==> src/rtl/fifo_drain_arb_pkg.sv <==
// Shared definitions for the FIFO drain arbiter: FSM state encoding and the
// width helper used to size the channel index and burst counter.
package fifo_drain_arb_pkg;

    localparam logic ST_IDLE  = 1'b0;
    localparam logic ST_BURST = 1'b1;

    typedef enum logic {
        S_IDLE  = ST_IDLE,
        S_BURST = ST_BURST
    } state_e;

    // Bits needed to index 'value' items, never less than one.
    function automatic int clog2(input int value);
        int width;
        width = 1;
        for (int i = 1; i < 31; i++) begin
            if ((1 << i) < value) width = i + 1;
        end
        return width;
    endfunction

endpackage

==> src/rtl/fifo_rr_pick.sv <==
// Round-robin picker: returns the first set request bit strictly after ptr,
// wrapping modulo NUM_CH. ptr itself is checked last, so the previous winner
// has the lowest priority but is still chosen when it is the only requester.
module fifo_rr_pick
    import fifo_drain_arb_pkg::*;
#(
    parameter int NUM_CH = 4,
    parameter int CH_W   = clog2(NUM_CH)
) (
    input  logic [NUM_CH-1:0] req,
    input  logic [CH_W-1:0]   ptr,
    output logic              any,
    output logic [CH_W-1:0]   idx
);

    int              cand;
    logic [CH_W-1:0] cand_w;

    // Walk the ring from farthest to nearest so the nearest request wins.
    always_comb begin
        // NOTE: every variable gets a default before any branch, so no path leaves one unassigned and no latch is inferred.
        any    = |req;
        idx    = '0;
        cand   = 0;
        cand_w = '0;
        for (int i = NUM_CH; i >= 1; i--) begin
            cand = int'(ptr) + i;
            if (cand >= NUM_CH) cand = cand - NUM_CH;
            cand_w = CH_W'(cand);
            if (req[cand_w]) idx = cand_w;
        end
    end

endmodule

==> src/rtl/fifo_drain_arbiter.sv <==
// Round-robin read-side arbiter for NUM_CH first-word-fall-through FIFOs.
// Grants one channel at a time, drains up to MAX_BURST words from it onto a
// single valid/ready stream tagged with the channel number, and leaves one
// IDLE bubble between grants. Output data is taken straight from the FIFO head.
// Optional per-channel accepted-word counters: define DRAIN_ARB_STATS_EN.
module fifo_drain_arbiter
    import fifo_drain_arb_pkg::*;
#(
    parameter  int NUM_CH     = 4,
    parameter  int DATA_WIDTH = 16,
    parameter  int MAX_BURST  = 8,
    localparam int CH_W       = clog2(NUM_CH),
    localparam int BC_W       = clog2(MAX_BURST)
) (
    input  logic                         clk,
    input  logic                         rst,
    input  logic [NUM_CH-1:0]            ch_rd_empty,
    input  logic [NUM_CH*DATA_WIDTH-1:0] ch_rd_dat,
    output logic [NUM_CH-1:0]            ch_rd_ena,
    output logic                         out_valid,
    input  logic                         out_ready,
    output logic [DATA_WIDTH-1:0]        out_dat,
    output logic [CH_W-1:0]              out_ch,
    output logic                         out_last,
    output logic                         busy
`ifdef DRAIN_ARB_STATS_EN
    ,
    input  logic                         stat_clr,
    output logic [NUM_CH*32-1:0]         stat_words
`endif
);

    localparam logic [BC_W-1:0] BC_LAST = BC_W'(MAX_BURST - 1);

    state_e                state_q, state_d;
    logic [CH_W-1:0]       gnt_q, gnt_d;
    logic [CH_W-1:0]       rr_ptr_q, rr_ptr_d;
    logic [BC_W-1:0]       bcnt_q, bcnt_d;

    logic [NUM_CH-1:0]     req;
    logic                  pick_any;
    logic [CH_W-1:0]       pick_idx;
    logic [DATA_WIDTH-1:0] head_dat [NUM_CH];
    logic                  gnt_empty;
    logic                  hs;

    assign req       = ~ch_rd_empty;
    assign gnt_empty = ch_rd_empty[gnt_q];

    for (genvar i = 0; i < NUM_CH; i++) begin : g_head
        assign head_dat[i] = ch_rd_dat[i*DATA_WIDTH +: DATA_WIDTH];
    end

    fifo_rr_pick #(
        .NUM_CH (NUM_CH),
        .CH_W   (CH_W)
    ) u_pick (
        .req (req),
        .ptr (rr_ptr_q),
        .any (pick_any),
        .idx (pick_idx)
    );

    // Output mux, pop strobe and next-state; rst masks every strobe at once.
    always_comb begin
        out_valid = 1'b0;
        out_last  = 1'b0;
        ch_rd_ena = '0;
        busy      = 1'b0;
        out_dat   = head_dat[gnt_q];
        out_ch    = gnt_q;
        hs        = 1'b0;
        state_d   = state_q;
        gnt_d     = gnt_q;
        rr_ptr_d  = rr_ptr_q;
        bcnt_d    = bcnt_q;

        if (!rst && state_q == S_BURST) begin
            busy             = 1'b1;
            out_valid        = ~gnt_empty;
            out_last         = out_valid & (bcnt_q == BC_LAST);
            hs               = out_valid & out_ready;
            ch_rd_ena[gnt_q] = hs;
        end

        case (state_q)
            S_IDLE: begin
                if (pick_any) begin
                    gnt_d    = pick_idx;
                    rr_ptr_d = pick_idx;
                    bcnt_d   = '0;
                    state_d  = S_BURST;
                end
            end
            S_BURST: begin
                if (gnt_empty) begin
                    // Truncated burst: the granted FIFO ran dry.
                    state_d = S_IDLE;
                end else if (hs) begin
                    if (bcnt_q == BC_LAST) begin
                        state_d = S_IDLE;
                        bcnt_d  = '0;
                    end else begin
                        bcnt_d = bcnt_q + BC_W'(1);
                    end
                end
            end
            default: state_d = S_IDLE;
        endcase
    end

    // State register with synchronous reset.
    always_ff @(posedge clk) begin
        // NOTE: sequential state uses non-blocking assignments so every flop samples pre-edge values regardless of statement order.
        if (rst) begin
            state_q  <= S_IDLE;
            gnt_q    <= '0;
            rr_ptr_q <= CH_W'(NUM_CH - 1);
            bcnt_q   <= '0;
        end else begin
            state_q  <= state_d;
            gnt_q    <= gnt_d;
            rr_ptr_q <= rr_ptr_d;
            bcnt_q   <= bcnt_d;
        end
    end

`ifdef DRAIN_ARB_STATS_EN
    logic [31:0] stat_q [NUM_CH];

    // Per-channel accepted-word counters; clear wins over a same-cycle increment.
    always_ff @(posedge clk) begin
        // NOTE: this array is a handful of flops, not a RAM, so every entry is reset and cleared explicitly.
        if (rst || stat_clr) begin
            for (int i = 0; i < NUM_CH; i++) stat_q[i] <= '0;
        end else if (hs) begin
            stat_q[gnt_q] <= stat_q[gnt_q] + 32'd1;
        end
    end

    for (genvar i = 0; i < NUM_CH; i++) begin : g_stat
        assign stat_words[i*32 +: 32] = stat_q[i];
    end
`endif

endmodule

==> config.mk <==
export PLATFORM = ihp-sg13g2
export DESIGN_NAME = fifo_drain_arbiter
export DESIGN_NICKNAME = d
export VERILOG_FILES = /design/src/rtl/fifo_drain_arb_pkg.sv /design/src/rtl/fifo_rr_pick.sv /design/src/rtl/fifo_drain_arbiter.sv
export SDC_FILE = /design/constraint.sdc
export NUM_CORES = 1
export LEC_CHECK = 0
export BUFFER_PORTS_ARGS = -buffer_cell sg13g2_buf_2
export CORE_MARGIN = 20
export CORE_UTILIZATION = 44
export DETAILED_ROUTE_END_ITERATION = 16
export GPL_TIMING_DRIVEN = 0
export PLACE_DENSITY = 0.84
export SETUP_SLACK_MARGIN = 0.05
export SYNTH_ARGS = -nofsm -noshare
export SYNTH_HDL_FRONTEND = slang
export SYNTH_SLANG_ARGS = --single-unit
==> constraint.sdc <==
create_clock -name clk -period 2.1 [get_ports clk]
set_clock_uncertainty 0.15 [all_clocks]
set_input_delay 0.105 -clock clk [delete_from_list [all_inputs] [get_ports clk]]
set_output_delay 0.105 -clock clk [all_outputs]
set_load 0.05 [all_outputs]
# Word-level counts from Yosys, hierarchy flattened

Cells that the tools add are included.

Input bits: 71
Memories: 0
RAM bits: 0
Latch bits: 0
Output and inout bits: 25
Logic and storage cells: 79
Bits in read-only memories: 0
Register bits after elaboration: 8

Order comparisons: 11
Eq/ne operators: 4
Bitwise gates (word level): 7
$add $sub $neg: 9
Shift operators: 0
Muxes and demuxes: 38
Div/mod/pow operators: 0
Reduce and logical (&&, ||, !) cells: 6
Multipliers: 0

Operators with widths:

| cell                  | count |
|---|---|
| $bmux W16 S2          | 1 |
| $mux W16              | 2 |
| $mux W2               | 8 |
| $lt A2 B3 Y1 const B  | 5 |
| $mux W1               | 14 |
| $ge A3 B3 Y1 const B  | 4 |
| $mux W3               | 4 |
| $bmux W1 S2           | 5 |
| $sub A2 B1 Y2 const B | 4 |
| $add A2 B2 Y3 const B | 2 |
| $pmux W3 S2           | 1 |
| $add A2 B3 Y4 const B | 1 |
| $and A4 B4 Y4         | 1 |
| $ge A4 B3 Y1 const B  | 1 |
| $mux W4               | 1 |
| $ne A2 B2 Y1 const B  | 2 |
| $not A4 Y4            | 1 |
| $reduce_or A4 Y1      | 1 |
| $add A2 B1 Y3 const B | 1 |
| $add A3 B1 Y3 const B | 1 |
| $eq A3 B3 Y1 const B  | 1 |
| $not A2 Y3            | 1 |
| $reduce_and A3 Y1     | 1 |
| $and A1 B1 Y1         | 2 |
| other kinds (8)       | 10 |

# Depth between registers and ports, before layout

Gate-level depths: netlist (run 1).

Word-level depth: 9
Gate-level depth with buffers: 7

# Hierarchy

A second synthesis (run 1) with hierarchy kept.

Cell total of the unflattened synthesis: 92
Area, all modules: 1687.3 sq um

Modules (own cells, without submodules):

| module             | area each (sq um) | cells an instance | times used | seq. area each (sq um) |
|---|---|---|---|---|
| fifo_drain_arbiter | 1545.8            | 77                | 1          | 391.9 |
| fifo_rr_pick       | 141.5             | 15                | 1          | 0.0 |

# Worst setup path after synthesis (run 1)

OpenSTA, ideal clock, no wires.

Path type: flip-flop to output port
Start point: reg gnt_q[1] (netlist: out_ch[1])
End point: out ch_rd_ena[0]
Data required time: 1845 ps
Arrival time: 1371 ps
Setup slack: 474 ps
Cell stages (with the launch flop): 7
Path through: dfrbpq_1 -> buf_8 -> mux2_1 -> nor4_2 -> o21ai_1 -> buf_4 -> nor3_1

Word-level cells in the longest chain between the ends: 6
Elaborated cells between the ends (all ways): 11

Ends and longest elaborated chain:

| what                                                                 | RTL line                                           | text |
|---|---|---|
| start, declared                                                      | fifo_drain_arbiter.sv:36                           | `logic [CH_W-1:0] gnt_q, gnt_d;` |
| start signal, assigned                                               | fifo_drain_arbiter.sv:122                          | `gnt_q <= gnt_d;` |
| $lt A2 B3 Y1 (not written as such), or another cell as far along     | fifo_drain_arbiter.sv:83                           | `ch_rd_ena[gnt_q] = hs;` |
| $logic_and A1 B1 Y1 (not written as such) or $mux W1 (tied branches) | fifo_drain_arbiter.sv:83, fifo_drain_arbiter.sv:48 |  |
| $mux W1 (not written as such) or $not A1 Y1 (tied branches)          | fifo_drain_arbiter.sv:83, fifo_drain_arbiter.sv:80 |  |
| $demux W1 S2 or $and A1 B1 Y1 (tied branches)                        | fifo_drain_arbiter.sv:83, fifo_drain_arbiter.sv:82 |  |
| $and A4 B4 Y4 (no source line) (*)                                   | --                                                 |  |
| $mux W4 (*)                                                          | fifo_drain_arbiter.sv:78                           | `if (!rst && state_q == S_BURST) begin` |
| end, declared                                                        | fifo_drain_arbiter.sv:19                           | `output logic [NUM_CH-1:0] ch_rd_ena,` |

Mark *: on every way between the ends. The rest lies on a longest branch, timed or not. The select of a mux whose other input is x is not followed.

# Worst setup path in the final report (run 1)

Start point: reg gnt_q[0] (netlist: out_ch[0])
End point: out out_dat[9]

Word-level cells in the longest chain between the ends: 4

Ends and longest elaborated chain:

| what                                        | RTL line                 | text |
|---|---|---|
| $not A2 Y3 (not written as such)            | fifo_drain_arbiter.sv:70 | `out_dat = head_dat[gnt_q];` |
| $bmux W16 S2                                | fifo_drain_arbiter.sv:70 |  |
| $mux W16 (not written as such) (2 in a row) | fifo_drain_arbiter.sv:70 |  |
| end, declared                               | fifo_drain_arbiter.sv:22 | `output logic [DATA_WIDTH-1:0] out_dat,` |

No other way between the ends. The select of a mux whose other input is x is not followed.

==> results.cfg, run 1 <==
[sta]
fin_crit_sh = 0.804
clock.fmax_mhz = 592
setup_violations = 0
rsz0062_at_grt = false
drv_fanout = 0
fin_hold_ws_ns = 0.0835
hold_violations = 0
min_period_ns = 1.69
setup_tns_ns = 0
slew_headroom = 0.841
worst_slack_ns = 0.411
final_max_slew_viol_count = 0
worstMarginPinSlew_ns = 0.398

[clock_network]
cts_resized = 0
h-tree-depth = 1
cts_root_buf = buf_2
numCtsBuffers = 3
clk_latency_ns = 0.15
tritoncts = built
clkTransAtPathRegs_ns = 0.05
postCtsSetupBuffers = 0
cts_sinks = 8
cts_buffer_depth = 2
holdBufCountCts = 1

[finish]
antennaDiodeCount = 0
layout_common_cells = buf_2 (101), mux4_1 (16), buf_1 (9), nand2_1 (9)
fillerInstances = 175
final_common_cell = buf_2
drive_gt1_frac = 0.488
syn2layout_area_growth_pct = 56.7
nets = 288
final_area_sq_um = 2760

[synth]
synth_seq_cells = 8
ys_warn_count = 1
syn_area_per_cell_sq_um = 17.1
syn_area_sq_um = 1760
synth_cell_types = 27
ys.flop_type = dfrbpq_1
syn_inst = 103
yosysSeqAreaShare = 0.222

[grt]
grt_pass1_wl_mm = 9.75
grt_pass1_vias = 1263
overflow = 0
grt.total_usage = 0.0859
grt_max_degree = 9
antenna_found_initial = 0

[placement]
port-buffer-count = 95
post_dp_cell_area_sq_um = 2720
gp_congestion = 0.594
dp_hpwl_mm = 5.88
dp_slack_ns = 0.582

[route]
viasPerCell = 5.80
first_pass_iters = 4
drtIter0Drc = 72
top_layer = Metal4
vias = 1248
drc = 0
wirelength_mm = 6.66
metal3_length_mm = 2.11
postRouteAntennaNets = 0
wl_per_cell_um = 31.0
routedLengthmetal2_mm = 4.38
wl_metal4_um = 173

[worst_setup_path]
end_kind = output pin
r2r_slack_ns = 0.78
critPathLaunchType = register
critPathMaxFanout = 8
worst_ep_required_time_ns = 1.85
criticalPathCategory = register to output pin
arrival_ns = 1.43

[min_path]
hp-class = primary input to register

[floorplan]
core_sq_um = 3800
die_x_um = 103
die_h_um = 103
n_tap_cell = 0
io_pins = 96
dieArea_sq_um = 10700
start_util = 0.463
num_rows = 16

[status]
status = finished, final reports clean

[job]
drv_cap = 0

[power_and_ir_drop]
peakVddDrop_v = 0.00265
total_power_uw = 815
p_leak_uw = 0.0883
p_per_area_nw_per_um2 = 295
Yosys cell counts, types with 2 or more instances:
| cell | instances | area [sq um] |
|---|---|---|
| mux4_1 | 16 | 610 |
| nand2_1 | 9 | 65.3 |
| dfrbpq_1 | 8 | 392 |
| nand3_1 | 8 | 72.6 |
| nand4_1 | 6 | 65.3 |
| nor2b_1 | 6 | 54.4 |
| o21ai_1 | 6 | 54.4 |
| nor2_1 | 5 | 36.3 |
| a21oi_1 | 4 | 36.3 |
| inv_1 | 4 | 21.8 |
| nand2b_1 | 4 | 36.3 |
| a22oi_1 | 3 | 32.5 |
| buf_1 | 3 | 21.8 |
| buf_2 | 3 | 27.2 |
| nor3_1 | 3 | 27.2 |
| or3_1 | 3 | 38.1 |
| and4_1 | 2 | 29.0 |
worst paths after layout:
kind,start,to,cells after the start
worst max register to register,rr_ptr_q[0],rr_ptr_q[0],7
worst min register to register,bcnt_q[0],bcnt_q[0],1
worst max-delay path,out_ch[0],out_dat[9],6
worst min-delay path,out_ready,state_q,4
critical path, stage by stage, from the launching register on:
cell,delay (ns)
dfrbpq_1,0.23
buf_2,0.12
buf_1,0.22
buf_1,0.15
buf_1,0.22
mux4_1,0.19
buf_2,0.15
layer usage:
layer	vias to the layer above	track usage
Metal5	-	0
Metal4	0	0
Metal3	36	0.0960
Metal2	575	0.273
Metal1	637	-
flip-flops by register name (all words and copies together), names as in the netlist:
signal / flops
state_q: 1
out_ch: 2
rr_ptr_q: 2
bcnt_q: 3
cell type report:
| cell class | instances | area (sq um) | area share |
|---|---|---|---|
| repair buffers | 102 | 922 | 0.334 |
| plain buffers | 8 | 87.1 | 0.0315 |
| multi-input cells | 82 | 1250 | 0.454 |
| clock buffers | 3 | 27.2 | 0.00986 |
| inverters | 4 | 21.8 | 0.00788 |
| flip-flops and latches | 8 | 392 | 0.142 |
| tie cells | 8 | 58.1 | 0.0210 |
metrics by stage:
step / utilization / std cells
final: 0.726 / 215
after global routing: 0.726 / 215
after CTS: 0.726 / 215
after detailed placement: 0.715 / 211
after global placement: 0.703 / 205
after floorplan: - / 110
kinds of logic after synthesis:
kind of cell	synth area share
AND/OR/NAND/NOR	0.285
multiplexers	0.356
AO/OA/AOI/OAI	0.0700
buffers and inverters	0.0618
flip-flops	0.222
other	0.00412
power by group:
group / switching, uW / internal, uW / total, uW
clock network: 33.2 / 28.3 / 61.6
logic: 281 / 227 / 508
registers: 14.8 / 230 / 244
Power figures use the tool's default switching activity.
==> run 2, diff against run 1 <==
ABC_AREA = 1   (was unset)
CORE_UTILIZATION = 36   (was 44)
PLACE_DENSITY = 0.74   (was 0.84)
clock period = 1.5 ns   (was 2.1 ns; I/O delays follow)
==> results.cfg, run 2 <==
[status]
status = finished, final reports clean

[finish]
layout_common_cells = buf_2 (91), nand2_1 (40), a22oi_1 (33)
antennaDiodeCount = 0
fillerInstances = 249
final_core_util = 0.680
nets = 343
syn2layout_area_growth_pct = 76.5
largest-register = bcnt_q
largest_reg_flops = 3
drive_gt1_frac = 0.489
final_common_cell = buf_2

[floorplan]
core_sq_um = 4350
num_rows = 17
io_pins = 96
n_tap_cell = 0
dieArea_sq_um = 11700
die_x_um = 108
die_h_um = 108
start_util = 0.385

[synth]
synth_seq_cells = 8
synth_cell_types = 22
ys_warn_count = 1
ys.flop_type = dfrbpq_1
syn_area_sq_um = 1670
synth_top_area_cell = dfrbpq_1
synth_top_area_share = 0.234
ys_top_cells_by_count = nand2_1 (43), a22oi_1 (33), a21oi_1 (9)
syn_inst = 150
syn_area_per_cell_sq_um = 11.2
yosys-top-cells-area = dfrbpq_1 (23%), a22oi_1 (21%), nand2_1 (19%)
synth_most_common_cell = nand2_1
yosysSeqAreaShare = 0.234

[min_path]
hp-class = primary input to register

[grt]
overflow = 0
grt.total_usage = 0.0769
grt_pass1_wl_mm = 10.1
antenna_found_initial = 0
grt_pass1_vias = 1401
grt_max_degree = 9

[route]
viasPerCell = 5.33
vias = 1440
first_pass_iters = 4
postRouteAntennaNets = 0
wl_per_cell_um = 25.4
drtIter0Drc = 97
wirelength_mm = 6.85
drc = 0

[sta]
fin_hold_ws_ns = 0.105
min_period_ns = 1.40
worstMarginPinSlew_ns = 0.211
clock.fmax_mhz = 716
fin_crit_sh = 0.931
final_max_slew_viol_count = 0
slew_headroom = 0.916
drv_fanout = 0
setup_violations = 0
rsz0062_at_grt = true
setup_tns_ns = 0
hold_violations = 0

[worst_setup_path]
critPathLaunchType = register
arrival_ns = 1.17
worst_ep_required_time_ns = 1.27
crit_chain = nor2b_2 -> buf_8 -> buf_8 -> a22oi_1 -> buf_1 -> nand3_1 -> inv_1 -> buf_8
slowest_stage = dfrbpq_2
critPathMaxFanout = 8
criticalPathCategory = register to output pin
critPathMaxStageDelay_ns = 0.21
end_kind = output pin
cpMostUsedCell = buf_8

[job]
drv_cap = 0

[clock_network]
h-tree-depth = 1
cts_buffer_depth = 2
cts_root_buf = buf_2
clkTransAtPathRegs_ns = 0.05
tritoncts = built
clk_latency_ns = 0.15
numCtsBuffers = 3
cts_sinks = 8

[power_and_ir_drop]
p_per_area_nw_per_um2 = 777
peakVddDrop_v = 0.0110
p_leak_uw = 0.110
total_power_uw = 2300

[placement]
gp_congestion = 0.659
port-buffer-count = 94
dp_hpwl_mm = 5.66
==> run 2: report_power, final <==
group	internal [uW]	switching, uW	total [uW]
Sequential	367	41.2	408
Combinational	693	1110	1800
Clock	39.6	45.6	85.2
Total	1100	1200	2300
==> run 2: path summary, 6_finish.rpt <==
kind	startpoint	end	slack, ns	depth (start not counted)
worst max register to register	out_ch[1]	bcnt_q[2]	0.15	10
worst min register to register	bcnt_q[1]	bcnt_q[1]	0.14	2
worst min-delay path	rst	bcnt_q[2]	0.11	3
worst max-delay path	out_ch[1]	out_valid	0.10	8
==> run 2: metrics by stage <==
step	std cells	setup WS [ns]	area [sq um]
after global placement	251	0.226	2580
after global routing	270	-0.0199	2960
after CTS	265	0.0559	2780
after detailed placement	260	-0.000317	2640
final	270	0.103	2960
after floorplan	157	0.0913	1730
==> run 2: worst max-delay path, delay by kind of cell (launching register included) <==
family | cells | cell delay, ns
AO/OA/AOI/OAI | 1 | 0.10
AND/OR/NAND/NOR | 2 | 0.24
buffers and inverters | 5 | 0.48
flip-flops | 1 | 0.21
==> run 2: what timing repair did <==
item | in CTS | in global routing
hold buffers | 1 | 0
endpoints found under the setup margin | 23 | 30
pin swaps | 0 | 2
setup buffers | 1 | 5
gates cloned | 0 | 0
resized for setup | 21 | 25
hold endpoints to repair | 1 | 0
==> run 2: area by class of cell <==
cell class | count | area (sq um) | area share
Timing Repair Buffer | 110 | 1160 | 0.392
Sequential cell | 8 | 396 | 0.134
Tie cell | 8 | 58.1 | 0.0196
Multi-Input combinational cell | 122 | 1130 | 0.383
Buffer | 9 | 123 | 0.0417
Inverter | 10 | 59.9 | 0.0203
Clock buffer | 3 | 27.2 | 0.00921
==> run 2: logic make-up after synthesis <==
logic type | count (synthesis) | share of synthesized area
simple gates | 73 | 0.351
buf+inv | 19 | 0.106
xor+xnor | 1 | 0.00867
compound gates | 48 | 0.295
other cells | 1 | 0.00434
flops | 8 | 0.234
==> run 2: routing by layer <==
metal | GRT usage | wire length, um | vias to the layer above
Metal4 | 0.00121 | 74 | 0
Metal2 | 0.176 | 3350 | 658
Metal1 | - | - | 766
Metal5 | 0 | 0 | -
Metal3 | 0.135 | 3430 | 16
